### config.mk
export PLATFORM = asap7
export DESIGN_NAME = pc_ctrl
export DESIGN_NICKNAME = d
export VERILOG_FILES = /design/src/rtl/pc_ctrl_pkg.sv /design/src/rtl/pc_ctrl_npc.sv /design/src/rtl/pc_ctrl.sv
export SDC_FILE = /design/constraint.sdc
export NUM_CORES = 1
export LEC_CHECK = 0
export BUFFER_PORTS_ARGS = -buffer_cell BUFx3_ASAP7_75t_R
export CAP_MARGIN = 5
export CORE_MARGIN = 3
export CORE_UTILIZATION = 55
export CORNER = TC
export CTS_CLUSTER_DIAMETER = 40
export DETAILED_ROUTE_END_ITERATION = 6
export PLACE_DENSITY = 0.81
export SYNTH_ARGS = -nofsm -noshare
export SYNTH_HDL_FRONTEND = slang
export SYNTH_HIERARCHICAL = 1
export SYNTH_MINIMUM_KEEP_SIZE = 0
export SYNTH_SLANG_ARGS = --single-unit
### constraint.sdc
# times in ps, capacitances in fF
create_clock -name i_clk -period 590 [get_ports i_clk]
set_input_delay 29.5 -clock i_clk [delete_from_list [all_inputs] [get_ports i_clk]]
set_output_delay 29.5 -clock i_clk [all_outputs]
set_load 5 [all_outputs]
### src/rtl/pc_ctrl_pkg.sv
// Shared definitions for the fetch-PC controller: control-transfer encodings,
// default address map and small address helpers.
package pc_ctrl_pkg;

  // Control-transfer kind of the instruction sitting in D.
  typedef enum logic [1:0] {
    BOP_NONE   = 2'd0,
    BOP_BRANCH = 2'd1,
    BOP_JIDX   = 2'd2,
    BOP_JREG   = 2'd3
  } bop_e;

  // Default address map.
  localparam logic [31:0] RESET_PC_DFLT  = 32'h0000_3000;
  localparam logic [31:0] EXC_ENTRY_DFLT = 32'h0000_4180;
  localparam logic [31:0] IM_LO_DFLT     = 32'h0000_3000;
  localparam logic [31:0] IM_HI_DFLT     = 32'h0000_6ffc;

  // Instruction size in bytes.
  localparam logic [31:0] INSTR_BYTES = 32'd4;

  // Sign-extended, word-scaled branch displacement.
  function automatic logic [31:0] branch_disp(input logic [15:0] imm16);
    return {{14{imm16[15]}}, imm16, 2'b00};
  endfunction

  // Fetch address fault: misaligned or outside the inclusive window [lo, hi].
  function automatic logic fetch_fault(input logic [31:0] pc,
                                       input logic [31:0] lo,
                                       input logic [31:0] hi);
    logic w_misaligned;
    logic w_below;
    logic w_above;
    w_misaligned = (pc[1:0] != 2'b00);
    w_below      = (pc < lo);
    w_above      = (pc > hi);
    return w_misaligned | w_below | w_above;
  endfunction

endpackage

### src/rtl/pc_ctrl_npc.sv
// Combinational D-stage target resolver: computes the control-transfer
// target, whether the transfer redirects fetch, and whether the D
// instruction is any control transfer at all (which marks a delay slot).
module npc_calc
  import pc_ctrl_pkg::*;
(
  input  logic [31:0] i_d_pc,
  input  logic [1:0]  i_d_bop,
  input  logic        i_d_cmp,
  input  logic [15:0] i_d_imm16,
  input  logic [25:0] i_d_imm26,
  input  logic [31:0] i_d_rs,
  output logic [31:0] o_target,
  output logic        o_redirect,
  output logic        o_is_cti
);

  logic [31:0] w_seq;
  logic [31:0] w_br_target;
  logic [31:0] w_j_target;

  // Sequential address after D and the two immediate-based targets; all
  // arithmetic wraps modulo 2^32, no overflow is ever trapped.
  always_comb begin
    w_seq       = i_d_pc + INSTR_BYTES;
    w_br_target = w_seq + branch_disp(i_d_imm16);
    w_j_target  = {w_seq[31:28], i_d_imm26, 2'b00};
  end

  // Select the target and decide redirect by transfer kind; the jump-register
  // target is passed through untouched so a bad address surfaces at fetch.
  always_comb begin
    o_target   = w_seq;
    o_redirect = 1'b0;
    o_is_cti   = 1'b0;
    case (bop_e'(i_d_bop))
      BOP_NONE: begin
        o_target   = w_seq;
        o_redirect = 1'b0;
        o_is_cti   = 1'b0;
      end
      BOP_BRANCH: begin
        o_target   = w_br_target;
        o_redirect = i_d_cmp;
        o_is_cti   = 1'b1;
      end
      BOP_JIDX: begin
        o_target   = w_j_target;
        o_redirect = 1'b1;
        o_is_cti   = 1'b1;
      end
      BOP_JREG: begin
        o_target   = i_d_rs;
        o_redirect = 1'b1;
        o_is_cti   = 1'b1;
      end
      default: begin
        o_target   = w_seq;
        o_redirect = 1'b0;
        o_is_cti   = 1'b0;
      end
    endcase
  end

endmodule

### src/rtl/pc_ctrl.sv
// Fetch program-counter controller: holds F_pc and the delay-slot flag and
// arbitrates between reset, exception entry, ERET, stall, redirect and the
// sequential path. The address-error flag is decoded straight from F_pc.
module pc_ctrl
  import pc_ctrl_pkg::*;
#(
  parameter logic [31:0] RESET_PC  = RESET_PC_DFLT,
  parameter logic [31:0] EXC_ENTRY = EXC_ENTRY_DFLT,
  parameter logic [31:0] IM_LO     = IM_LO_DFLT,
  parameter logic [31:0] IM_HI     = IM_HI_DFLT
)
(
  input  logic        i_clk,
  input  logic        i_reset,
  input  logic        i_stall,
  input  logic [31:0] i_d_pc,
  input  logic [1:0]  i_d_bop,
  input  logic        i_d_cmp,
  input  logic [15:0] i_d_imm16,
  input  logic [25:0] i_d_imm26,
  input  logic [31:0] i_d_rs,
  input  logic        i_exc_req,
  input  logic        i_eret_req,
  input  logic [31:0] i_epc,
  output logic [31:0] o_f_pc,
  output logic        o_f_bd,
  output logic        o_f_adel
);

  logic [31:0] r_f_pc;
  logic        r_f_bd;
  logic [31:0] w_target;
  logic        w_redirect;
  logic        w_is_cti;
  logic [31:0] w_f_seq;

  npc_calc u_npc_calc (
    .i_d_pc     (i_d_pc),
    .i_d_bop    (i_d_bop),
    .i_d_cmp    (i_d_cmp),
    .i_d_imm16  (i_d_imm16),
    .i_d_imm26  (i_d_imm26),
    .i_d_rs     (i_d_rs),
    .o_target   (w_target),
    .o_redirect (w_redirect),
    .o_is_cti   (w_is_cti)
  );

  // Sequential fetch successor; wraps past the top of the address space.
  always_comb begin
    w_f_seq = r_f_pc + INSTR_BYTES;
  end

  // PC and delay-slot register update: reset, then exception, then ERET
  // (both able to break a stall), then stall hold, then redirect or +4.
  // The delay-slot flag follows any control transfer in D, taken or not.
  always_ff @(posedge i_clk) begin
    if (i_reset) begin
      r_f_pc <= RESET_PC;
      r_f_bd <= 1'b0;
    end else if (i_exc_req) begin
      r_f_pc <= EXC_ENTRY;
      r_f_bd <= 1'b0;
    end else if (i_eret_req) begin
      r_f_pc <= i_epc;
      r_f_bd <= 1'b0;
    end else if (i_stall) begin
      r_f_pc <= r_f_pc;
      r_f_bd <= r_f_bd;
    end else if (w_redirect) begin
      r_f_pc <= w_target;
      r_f_bd <= w_is_cti;
    end else begin
      r_f_pc <= w_f_seq;
      r_f_bd <= w_is_cti;
    end
  end

  // Address-error decode of the current fetch address; purely observational,
  // sequencing is left to the exception request that eventually follows.
  always_comb begin
    o_f_adel = fetch_fault(r_f_pc, IM_LO, IM_HI);
  end

  // Registered outputs.
  always_comb begin
    o_f_pc = r_f_pc;
    o_f_bd = r_f_bd;
  end

endmodule

==> reports/metrics.yaml, run 1 <==
run_status:
  status: "completed"
sta:
  hold_violations: 0
  setup_viol: 0
  skew_ps: 3.59
  drv_slew: 0
  holdWs_ps: 2.99
  slew_headroom: 0.403
  worst_pin_slew_ps: 191
  rsz0062_at_grt: "no"
  setup-tns-final_ps: 0
  fmaxAchievable_ghz: 1.96
  period_needed_ps: 509
  fin_crit_sh: 0.864
yosys:
  dominantRegCellSynth: "DFFHQNx1"
  seq_area_frac_synth: 0.0880
  synth_cell_types: 43
  ys.warnings.count: 33
  netlist_area_um2: 109
  syn_inst: 1005
  synth-seq-cells: 33
  avgSynthCellArea_um2: 0.109
  synthArstFlopShare: 0
  syn_nets: 1152
setup_path:
  worstPathCellList: "BUFx3 > AND5x2 > AND3x1 > BUFx3 > AOI22x1 > NOR2x1 > AND4x1 > AND3x1 > AO32x1 > OR4x1 > OA21x2 > OA211x2 > INVx1 > OA211x2 > AO21x1 > AO21x1 > AOI221x1"
  crit_buf_inv: 3
  r2r-end: "o_f_pc[31]"
  cp.required_ps: 629
  cpMaxStageDelayCell: "AND3x1"
  rr_startpoint: "o_f_pc[5]"
  cp_max_fo: 12
  timing_worst_setup_path_type: "in -> reg"
  rr_worst_depth: 5
  cp-end-kind: "flop"
  arrival_ps: 549
  reg2reg_slack_ps: 230
  cp_top_family: "simple AND/OR/NAND/NOR gates"
  cp_slowest_stage_delay_ps: 69
  startpoint_type: "input pin"
hold_path:
  min_path_type: "in -> reg"
  hold_depth: 2
  hold_end: "o_f_pc[2]"
  min-delay-start: "i_epc[2]"
final_layout:
  diodes: 0
  final_cell_mix: "BUFx3 (191), AO21x1 (117), INVx1 (84)"
  drive_above_1_share: 0.435
  nFillCells: 1112
  syn_to_final_growth_pct: 12.9
  mostFrequentLayoutCell: "BUFx3"
  final_cells: 1225
  utilization: 0.638
  fin_nets: 1269
routing:
  wl_m4_um: 458
  drcViolationCount: 0
  dr_wl_m3_um: 1360
  drt_pass1_iterations: 4
  wl_um: 3230
  dr_total_vias: 10262
  detail_route.wl_per_cell_um: 2.63
  drt_iter0_markers: 280
  viasPerCell: 8.38
  ant_nets: 0
  wl_m2_um: 1080
job:
  maxCapViolations: 0
clock_network:
  clock_latency_ps: 56
  cts_buffers: 5
  htreeDepth: 2
  cts_tree: "built"
  cts.sinks: 33
  cts.path.max_buffers: 2
  cts_root_buffer: "BUFx4"
  cts.clk_slew.worst_paths_ps: 21
pwr:
  p_sw_frac: 0.386
  comb_power_share: 0.624
  power.share.clock: 0.138
  p_sw_w: 0.000123
  cellLeakagePower_nw: 101
  pwr-share-seq: 0.238
  power_per_cell_area_nw_per_um2: 2580
  ir_drop_mv: 1.10
  p_int_w: 0.000195
global_routing:
  grt_max_degree: 40
  grt_pass1_wl_um: 4830
  grt_use_total: 0.0901
  grt_pass1_vias: 9019
  overflow: 0
floorplan:
  fp.dieArea_um2: 404
  core.rowCount: 51
  die_w_um: 20.1
  io_pins: 180
  start_util: 0.565
  die_h_um: 20.1
  core_um2: 193
place:
  dp_cells: 1216
  hpwl_um: 2700
  gp_congestion: 0.615
  io_buffers: 179
per-layer routing:
layer	GRT usage	vias to the layer above	part of all wire
M7	0	-	0
M6	0	2	0
M2	0.193	5338	0.33
M5	0.0560	6	0.10
M3	0.159	819	0.42
M4	0.0359	146	0.14
M1	-	3951	-
worst max path at each step:
stage / endpoint / slack, ps / startpoint / cells past startpoint
floorplan: o_f_pc[29] / 59 / i_d_pc[2] / 18
global placement: o_f_pc[29] / 33 / i_d_pc[2] / 18
detailed placement: o_f_pc[29] / 27 / i_d_pc[2] / 18
CTS: o_f_pc[29] / 84 / i_d_pc[2] / 18
global route: o_f_pc[29] / 69 / i_d_pc[2] / 18
finish: o_f_pc[30] / 81 / i_d_pc[3] / 17
metrics by stage:
stage	cell area, um^2	setup WS [ps]	total power, W
floorplan	109	59.5	0.000233
global placement	123	33.4	0.000275
detailed placement	123	26.9	0.000276
CTS	123	84.5	0.000318
global route	123	69.2	0.000328
finish	123	80.5	0.000318
cell usage after synthesis, types with 16 or more instances:
master,count,share of area
OA21x2,38,0.035
AOI22x1,16,0.021
NAND3x1,21,0.031
NOR2x1,33,0.026
DFFHQNx1,33,0.088
AND5x1,16,0.017
NAND2x1,55,0.044
OA211x2,47,0.050
OR3x1,46,0.037
BUFx2,67,0.045
AND2x2,61,0.049
XNOR2x2,53,0.078
AND4x1,44,0.041
OR2x2,38,0.030
AO221x1,25,0.033
AND3x1,46,0.037
AO21x1,117,0.094
XOR2x2,21,0.031
OR4x1,21,0.020
INVx1,84,0.034
logic make-up after synthesis:
group / synth area share
buf+inv: 0.0940
fa+ha+maj: 0.00907
simple gates: 0.355
flops: 0.0880
compound gates: 0.345
xor+xnor: 0.109
power by group through the flow:
stage	clock, W	combinational [W]	sequential [W]
5_1_grt	0.0000462	0.000206	0.0000759
4_1_cts	0.0000440	0.000198	0.0000756
3_5_place_dp	0	0.000198	0.0000782
3_3_place_gp	0	0.000196	0.0000782
6_report	0.0000439	0.000198	0.0000757
2_1_floorplan	0	0.000156	0.0000773
timing repair:
item,4_1_cts,5_1_grt
hold buffers,1,0
hold endpoints to repair,3,0
resized for setup,0,0
setup buffers,0,0
state kept, by name, summed over array words and instances (netlist names):
signal  cells
o_f_pc     32
o_f_bd      1
cell type report:
| cell class | count | area, um^2 | area share |
|---|---|---|---|
| clock buffers | 7 | 0.700 | 0.00567 |
| clock inverters | 1 | 0.0729 | 0.000591 |
| inverters | 84 | 3.67 | 0.0298 |
| multi-input cells | 805 | 89.4 | 0.725 |
| flip-flops and latches | 33 | 9.62 | 0.0780 |
| well taps | 102 | 2.97 | 0.0241 |
| repair buffers | 193 | 16.9 | 0.137 |
(Power assumes the default switching activity.)
==> inputs of run 2 (changes only) <==
--- a/config.mk
+++ b/config.mk
@@ -12,7 +12,7 @@
 export CORNER = TC
 export CTS_CLUSTER_DIAMETER = 40
 export DETAILED_ROUTE_END_ITERATION = 6
-export PLACE_DENSITY = 0.81
+export PLACE_DENSITY_LB_ADDON = 0.1
 export SYNTH_ARGS = -nofsm -noshare
 export SYNTH_HDL_FRONTEND = slang
 export SYNTH_HIERARCHICAL = 1
==> run 2 against run 1 <==
Routed wire length up 2.2%. Combinational power about the same. Flip-flop and latch count unchanged. Clock power about the same. Clock skew down 0.99 ps.
==> reports/metrics.yaml, run 2 (same netlist as run 1, synthesis figures left out) <==
run_status:
  status: "completed"
routing:
  detail_route.wl_per_cell_um: 2.69  # +2.0%
  dr_wl_m3_um: 1410  # +3.7%
  ant_nets: 0  # unchanged
  dr_total_vias: 10391  # +1.3%
  drt_iter0_markers: 306  # +9.3%
  wl_m2_um: 1140  # +5.9%
  wl_um: 3300  # +2.2%
  drcViolationCount: 0  # unchanged
  drt_pass1_iterations: 4  # unchanged
  viasPerCell: 8.47  # +1.1%
  top_layer_used: "M5"
  wl_m4_um: 452  # -1.3%
clock_network:
  clock_latency_ps: 56  # about the same
  cts_root_buffer: "BUFx4"
  cts.path.max_buffers: 2  # unchanged
  cts_buffers: 5  # unchanged
  cts.clk_slew.worst_paths_ps: 21  # about the same
  cts_tree: "built"
  cts.sinks: 33  # unchanged
  ctsResizeCount: 0  # unchanged
  htreeDepth: 2  # unchanged
  post-cts-setup-buffer-count: 0  # unchanged
  ctsHoldBuffers: 1  # unchanged
setup_path:
  path_common_cell: "AO21x1"
  timing_worst_setup_path_type: "in -> reg"
  arrival_ps: 553  # +4 ps
  worstPathCellList: "BUFx3 > AND5x2 > AND3x1 > BUFx6f > AO21x1 > NAND2x1 > OR4x1 > AND2x2 > AO32x1 > OR4x1 > OA21x2 > OA211x2 > INVx1 > OA211x2 > AO21x1 > AO21x1 > AOI221x1"
  r2r-end: "o_f_pc[31]"
  cp-end-kind: "flop"
  startpoint_type: "input pin"
  cp.required_ps: 638  # +9 ps
  crit_buf_inv: 3  # unchanged
  cp_max_fo: 11  # -1
  reg2reg_slack_ps: 226  # -4 ps
  rr_startpoint: "o_f_pc[2]"
  rr_worst_depth: 5  # unchanged
  cpMaxStageDelayCell: "AND3x1"
  cp_slowest_stage_delay_ps: 62  # -7 ps
  cp_top_family: "simple AND/OR/NAND/NOR gates"
final_layout:
  mostFrequentLayoutCell: "BUFx3"
  drive_above_1_share: 0.436  # +0.00101
  final_cell_mix: "BUFx3 (192), AO21x1 (117), INVx1 (84)"
  diodes: 0  # unchanged
  fin_nets: 1271  # +0.16%
  nFillCells: 1150  # +3.4%
  syn_to_final_growth_pct: 13.0
  seq_area_um2: 9.62  # unchanged
  largest_register_ffs: 32  # unchanged
  multi_input_area_um2: 89.4  # unchanged
floorplan:
  core_um2: 193  # unchanged
  die_w_um: 20.1  # unchanged
  start_util: 0.565  # unchanged
  die_h_um: 20.1  # unchanged
  core.rowCount: 51  # unchanged
  io_pins: 180  # unchanged
  fp.dieArea_um2: 404  # unchanged
pwr:
  p_sw_frac: 0.387  # +0.000916
  ir_drop_mv: 1.14  # +3.5%
  comb_power_share: 0.625  # about the same
  p_sw_w: 0.000123  # +0.42%
  power_per_cell_area_nw_per_um2: 2580  # about the same
  cellLeakagePower_nw: 101  # +0.34%
  power.share.clock: 0.137  # about the same
  p_int_w: 0.000195  # about the same
  pwr-share-seq: 0.238  # about the same
  power.total_w: 0.000318  # +0.18%
sta:
  fin_crit_sh: 0.855  # -0.00821
  rsz0062_at_grt: "no"
  setup_viol: 0  # unchanged
  setup-tns-final_ps: 0  # unchanged
  hold_violations: 0  # unchanged
  period_needed_ps: 505  # -4.84 ps
  drv_slew: 0  # unchanged
  fmaxAchievable_ghz: 1.98  # +0.96%
  worst_pin_slew_ps: 189  # -2.44 ps
  skew_ps: 2.60  # -0.990 ps
  slew_headroom: 0.411  # +0.00763
global_routing:
  grt_max_degree: 57  # +43%
  grt_pass1_vias: 8972  # -0.52%
  grt_pass1_wl_um: 4900  # +1.6%
  grt_use_total: 0.0923  # +0.00212
  overflow: 0  # unchanged
hold_path:
  hold_depth: 2  # unchanged
  min-delay-start: "i_epc[2]"
  hold_end: "o_f_pc[2]"
  min_path_type: "in -> reg"
place:
  io_buffers: 179  # unchanged
  gp_congestion: 0.630  # +2.4%
  hpwl_um: 2720  # +0.87%
job:
  maxCapViolations: 0  # unchanged
[run 2: changes by cell type in the layout (fill, tap and decap cells not counted)]
| cell | delta |
|---|---|
| BUFx2 | +2 |
| BUFx3 | +1 |
| BUFx4f | -1 |
| BUFx6f | +1 |
| INVx3 | -1 |
[run 2: how the worst max path moves through the flow]
stage               slack (ps)  depth (start not counted)          to       from
floorplan                   59                         18  o_f_pc[29]  i_d_pc[2]
global placement            30                         19  o_f_pc[23]  i_d_pc[2]
detailed placement          30                         19  o_f_pc[23]  i_d_pc[2]
CTS                         92                         18  o_f_pc[29]  i_d_pc[2]
global route                76                         19  o_f_pc[23]  i_d_pc[2]
finish                      85                         17  o_f_pc[30]  i_d_pc[3]
[run 2: power groups by stage]
stage	Combinational (W)	Clock, W	Sequential, W
floorplan	0.000156	0	0.0000773
global placement	0.000197	0	0.0000781
detailed placement	0.000198	0	0.0000781
CTS	0.000199	0.0000435	0.0000756
global route	0.000207	0.0000457	0.0000759
finish	0.000199	0.0000437	0.0000757
[run 2: worst register-to-register path: stages (launching register included)]
cell      delay [ps]
DFFHQNx1          69
OR5x1             72
OR3x1             88
OR5x1             77
AND4x1            26
OR3x1             28
[run 2: routing by layer]
layer / track usage / vias up
M1: - / 3955
M2: 0.204 / 5473
M3: 0.164 / 829
M4: 0.0331 / 134
M5: 0.0508 / 0
M6: 0 / 0
M7: 0 / -
[run 2: through the flow]
stage,hold WS (ps),std cells,worst slack (ps),util,instance area [um^2]
final,3.01,1227,85.4,0.639,124
after global routing,0.809,1227,76.3,0.639,124
after CTS,2.13,1227,92.4,0.639,124
after detailed placement,54.4,1218,30.3,0.635,123
after global placement,53.8,1218,30.2,0.635,123
after floorplan,46.6,1005,59.5,-,109
[run 2: final cells by class]
type	count	area share
inverter	84	0.0297
tap	102	0.0241
timing repair buffer	195	0.139
multi-input combinational	805	0.724
clock buffer	8	0.00590
sequential	33	0.0779
==> inputs of run 3 (changes only) <==
--- a/config.mk
+++ b/config.mk
@@ -5,7 +5,7 @@
 export SDC_FILE = /design/constraint.sdc
 export NUM_CORES = 1
 export LEC_CHECK = 0
-export BUFFER_PORTS_ARGS = -buffer_cell BUFx3_ASAP7_75t_R
+export BUFFER_PORTS_ARGS = -buffer_cell BUFx2_ASAP7_75t_R
 export CAP_MARGIN = 5
 export CORE_MARGIN = 3
 export CORE_UTILIZATION = 55
@@ -13,6 +13,7 @@
 export CTS_CLUSTER_DIAMETER = 40
 export DETAILED_ROUTE_END_ITERATION = 6
 export PLACE_DENSITY_LB_ADDON = 0.1
+export RECOVER_POWER = 50
 export SYNTH_ARGS = -nofsm -noshare
 export SYNTH_HDL_FRONTEND = slang
 export SYNTH_HIERARCHICAL = 1
==> run 3 against run 2 <==
Global-route usage decreased by 0.18 points. Register-to-register slack got worse by 3 ps. Final cell count up 0.65%. Final area decreased by 1.3%. Critical endpoint is now o_f_pc[29]. Largest power group unchanged. Critical path type unchanged.
==> reports/metrics.yaml, run 3 (same netlist as run 1, synthesis figures left out) <==
run_status:
  status: "completed"
floorplan:
  io_pins: 180  # unchanged
  core.rowCount: 51  # unchanged
  core_um2: 193  # unchanged
  die_w_um: 20.1  # unchanged
  fp.dieArea_um2: 404  # unchanged
  start_util: 0.565  # unchanged
  die_h_um: 20.1  # unchanged
place:
  pre_cts_ws_ps: 22.4  # -7.91 ps
  dp_cells: 1226  # +0.66%
  io_buffers: 179  # unchanged
  gp_congestion: 0.608  # -3.6%
  hpwl_um: 2710  # -0.18%
final_layout:
  fin_nets: 1279  # +0.63%
  syn_to_final_growth_pct: 11.5
  final_cells: 1235  # +0.65%
  largest_register_ffs: 32  # unchanged
  diodes: 0  # unchanged
  multi_input_area_um2: 89.4  # unchanged
  mostFrequentLayoutCell: "BUFx2"
  drive_above_1_share: 0.440  # +0.00399
  nFillCells: 1190  # +3.5%
  final_cell_mix: "BUFx2 (181), AO21x1 (117), INVx1 (84)"
  seq_area_um2: 9.62  # unchanged
setup_path:
  cp.required_ps: 632  # -7 ps
  worstPathCellList: "BUFx2 > BUFx3 > AND2x2 > XNOR2x2 > FAx1 > OR3x1 > OA211x2 > AO22x1 > AO211x2 > AO21x1 > AO21x1 > AO21x1 > XOR2x2 > OA222x2 > INVx1 > OA211x2 > AO21x1 > AOI221x1"
  timing_worst_setup_path_type: "in -> reg"
  cp_max_fo: 6  # -5
  arrival_ps: 551  # -2 ps
  crit_buf_inv: 3  # unchanged
  cp_slowest_stage_delay_ps: 38  # -24 ps
  path_depth: 18  # +1
  path_common_cell: "AO21x1"
  cp_top_family: "compound AO/OA/AOI/OAI gates"
  startpoint_type: "input pin"
  rr_worst_depth: 5  # unchanged
  cp-end-kind: "flop"
  cpMaxStageDelayCell: "AO21x1"
routing:
  drt_iter0_markers: 305  # -0.33%
  dr_total_vias: 10369  # -0.21%
  ant_nets: 0  # unchanged
  drcViolationCount: 0  # unchanged
  viasPerCell: 8.40  # -0.86%
  drt_pass1_iterations: 5  # +1
  wl_um: 3270  # -0.91%
  detail_route.wl_per_cell_um: 2.64  # -1.6%
clock_network:
  cts_tree: "built"
  cts_buffers: 5  # unchanged
  post-cts-setup-buffer-count: 0  # unchanged
  cts_root_buffer: "BUFx4"
  ctsResizeCount: 0  # unchanged
  cts.clk_slew.worst_paths_ps: 21  # about the same
  ctsHoldBuffers: 1  # unchanged
  htreeDepth: 2  # unchanged
  cts.path.max_buffers: 2  # unchanged
  cts.sinks: 33  # unchanged
  clock_latency_ps: 56  # about the same
sta:
  period_needed_ps: 509  # +4.77 ps
  hold_violations: 0  # unchanged
  fin_ws_ps: 80.6  # -4.77 ps
  rsz0062_at_grt: "no"
  skew_ps: 2.59  # -0.0107 ps
  setup_viol: 0  # unchanged
  slew_headroom: 0.381  # -0.0296
  worst_pin_slew_ps: 198  # +9.46 ps
  fin_crit_sh: 0.863  # +0.00809
  fmaxAchievable_ghz: 1.96  # -0.94%
  setup-tns-final_ps: 0  # unchanged
  drv_slew: 0  # unchanged
global_routing:
  overflow: 0  # unchanged
  grt_max_degree: 57  # unchanged
  grt_pass1_vias: 8994  # +0.25%
  grt.m2_usage: 0.202  # -0.00202
  grt_use_total: 0.0905  # -0.00182
  gr-max-usage-layer: "M2"
  global_route.usage.m3: 0.157  # -0.00733
  grt_pass1_wl_um: 4820  # -1.8%
  globalRoutem4Util: 0.0318  # -0.00133
hold_path:
  min_path_type: "in -> reg"
  hold_depth: 2  # unchanged
job:
  maxCapViolations: 0  # unchanged
pwr:
  power_per_cell_area_nw_per_um2: 2650  # +3.0%
  ir_drop_mv: 1.01  # -12%
  cellLeakagePower_nw: 95.5  # -5.3%
run 3: path summary, 6_finish.rpt:
check,startpoint,end,slack [ps]
max reg2reg,o_f_pc[5],o_f_pc[31],223
min reg2reg,o_f_pc[6],o_f_pc[6],64
min,i_epc[2],o_f_pc[2],4
max,i_d_pc[3],o_f_pc[29],81
run 3: metrics by stage:
step | power (W) | hold WS (ps) | util | area, um^2
floorplan | 0.000233 | 46.6 | - | 109
global placement | 0.000269 | 59.5 | 0.625 | 121
detailed placement | 0.000270 | 60.1 | 0.625 | 121
CTS | 0.000323 | 3.42 | 0.631 | 122
global route | 0.000334 | 2.43 | 0.631 | 122
finish | 0.000324 | 3.82 | 0.631 | 122
run 3: cell type report:
class,count,area share
inverter,84,0.0301
timing repair buffer,203,0.125
tap,102,0.0244
multi-input combinational,805,0.733
clock buffer,8,0.00813
sequential,33,0.0789
run 3: worst register-to-register path, stage by stage, from the launching register on:
cell      delay [ps]
DFFHQNx1          65
OR5x1             77
OR3x1             89
OR5x1             78
AND4x1            26
OR3x1             29
run 3: power by group:
| group | total [W] | leakage [nW] | internal (W) | switching (W) |
|---|---|---|---|---|
| sequential | 0.0000756 | 7.38 | 0.0000703 | 0.00000525 |
| combinational | 0.000193 | 86.9 | 0.0000979 | 0.0000946 |
| clock | 0.0000555 | 1.28 | 0.0000311 | 0.0000244 |
| total | 0.000324 | 95.5 | 0.000199 | 0.000124 |
run 3: per-layer routing:
| layer | part of all wire | wire [um] | vias up |
|---|---|---|---|
| M1 | - | - | 3971 |
| M2 | 0.35 | 1150 | 5446 |
| M3 | 0.41 | 1350 | 814 |
| M4 | 0.14 | 453 | 136 |
| M5 | 0.095 | 311 | 2 |
| M6 | 0 | 0 | 0 |
| M7 | 0 | 0 | - |
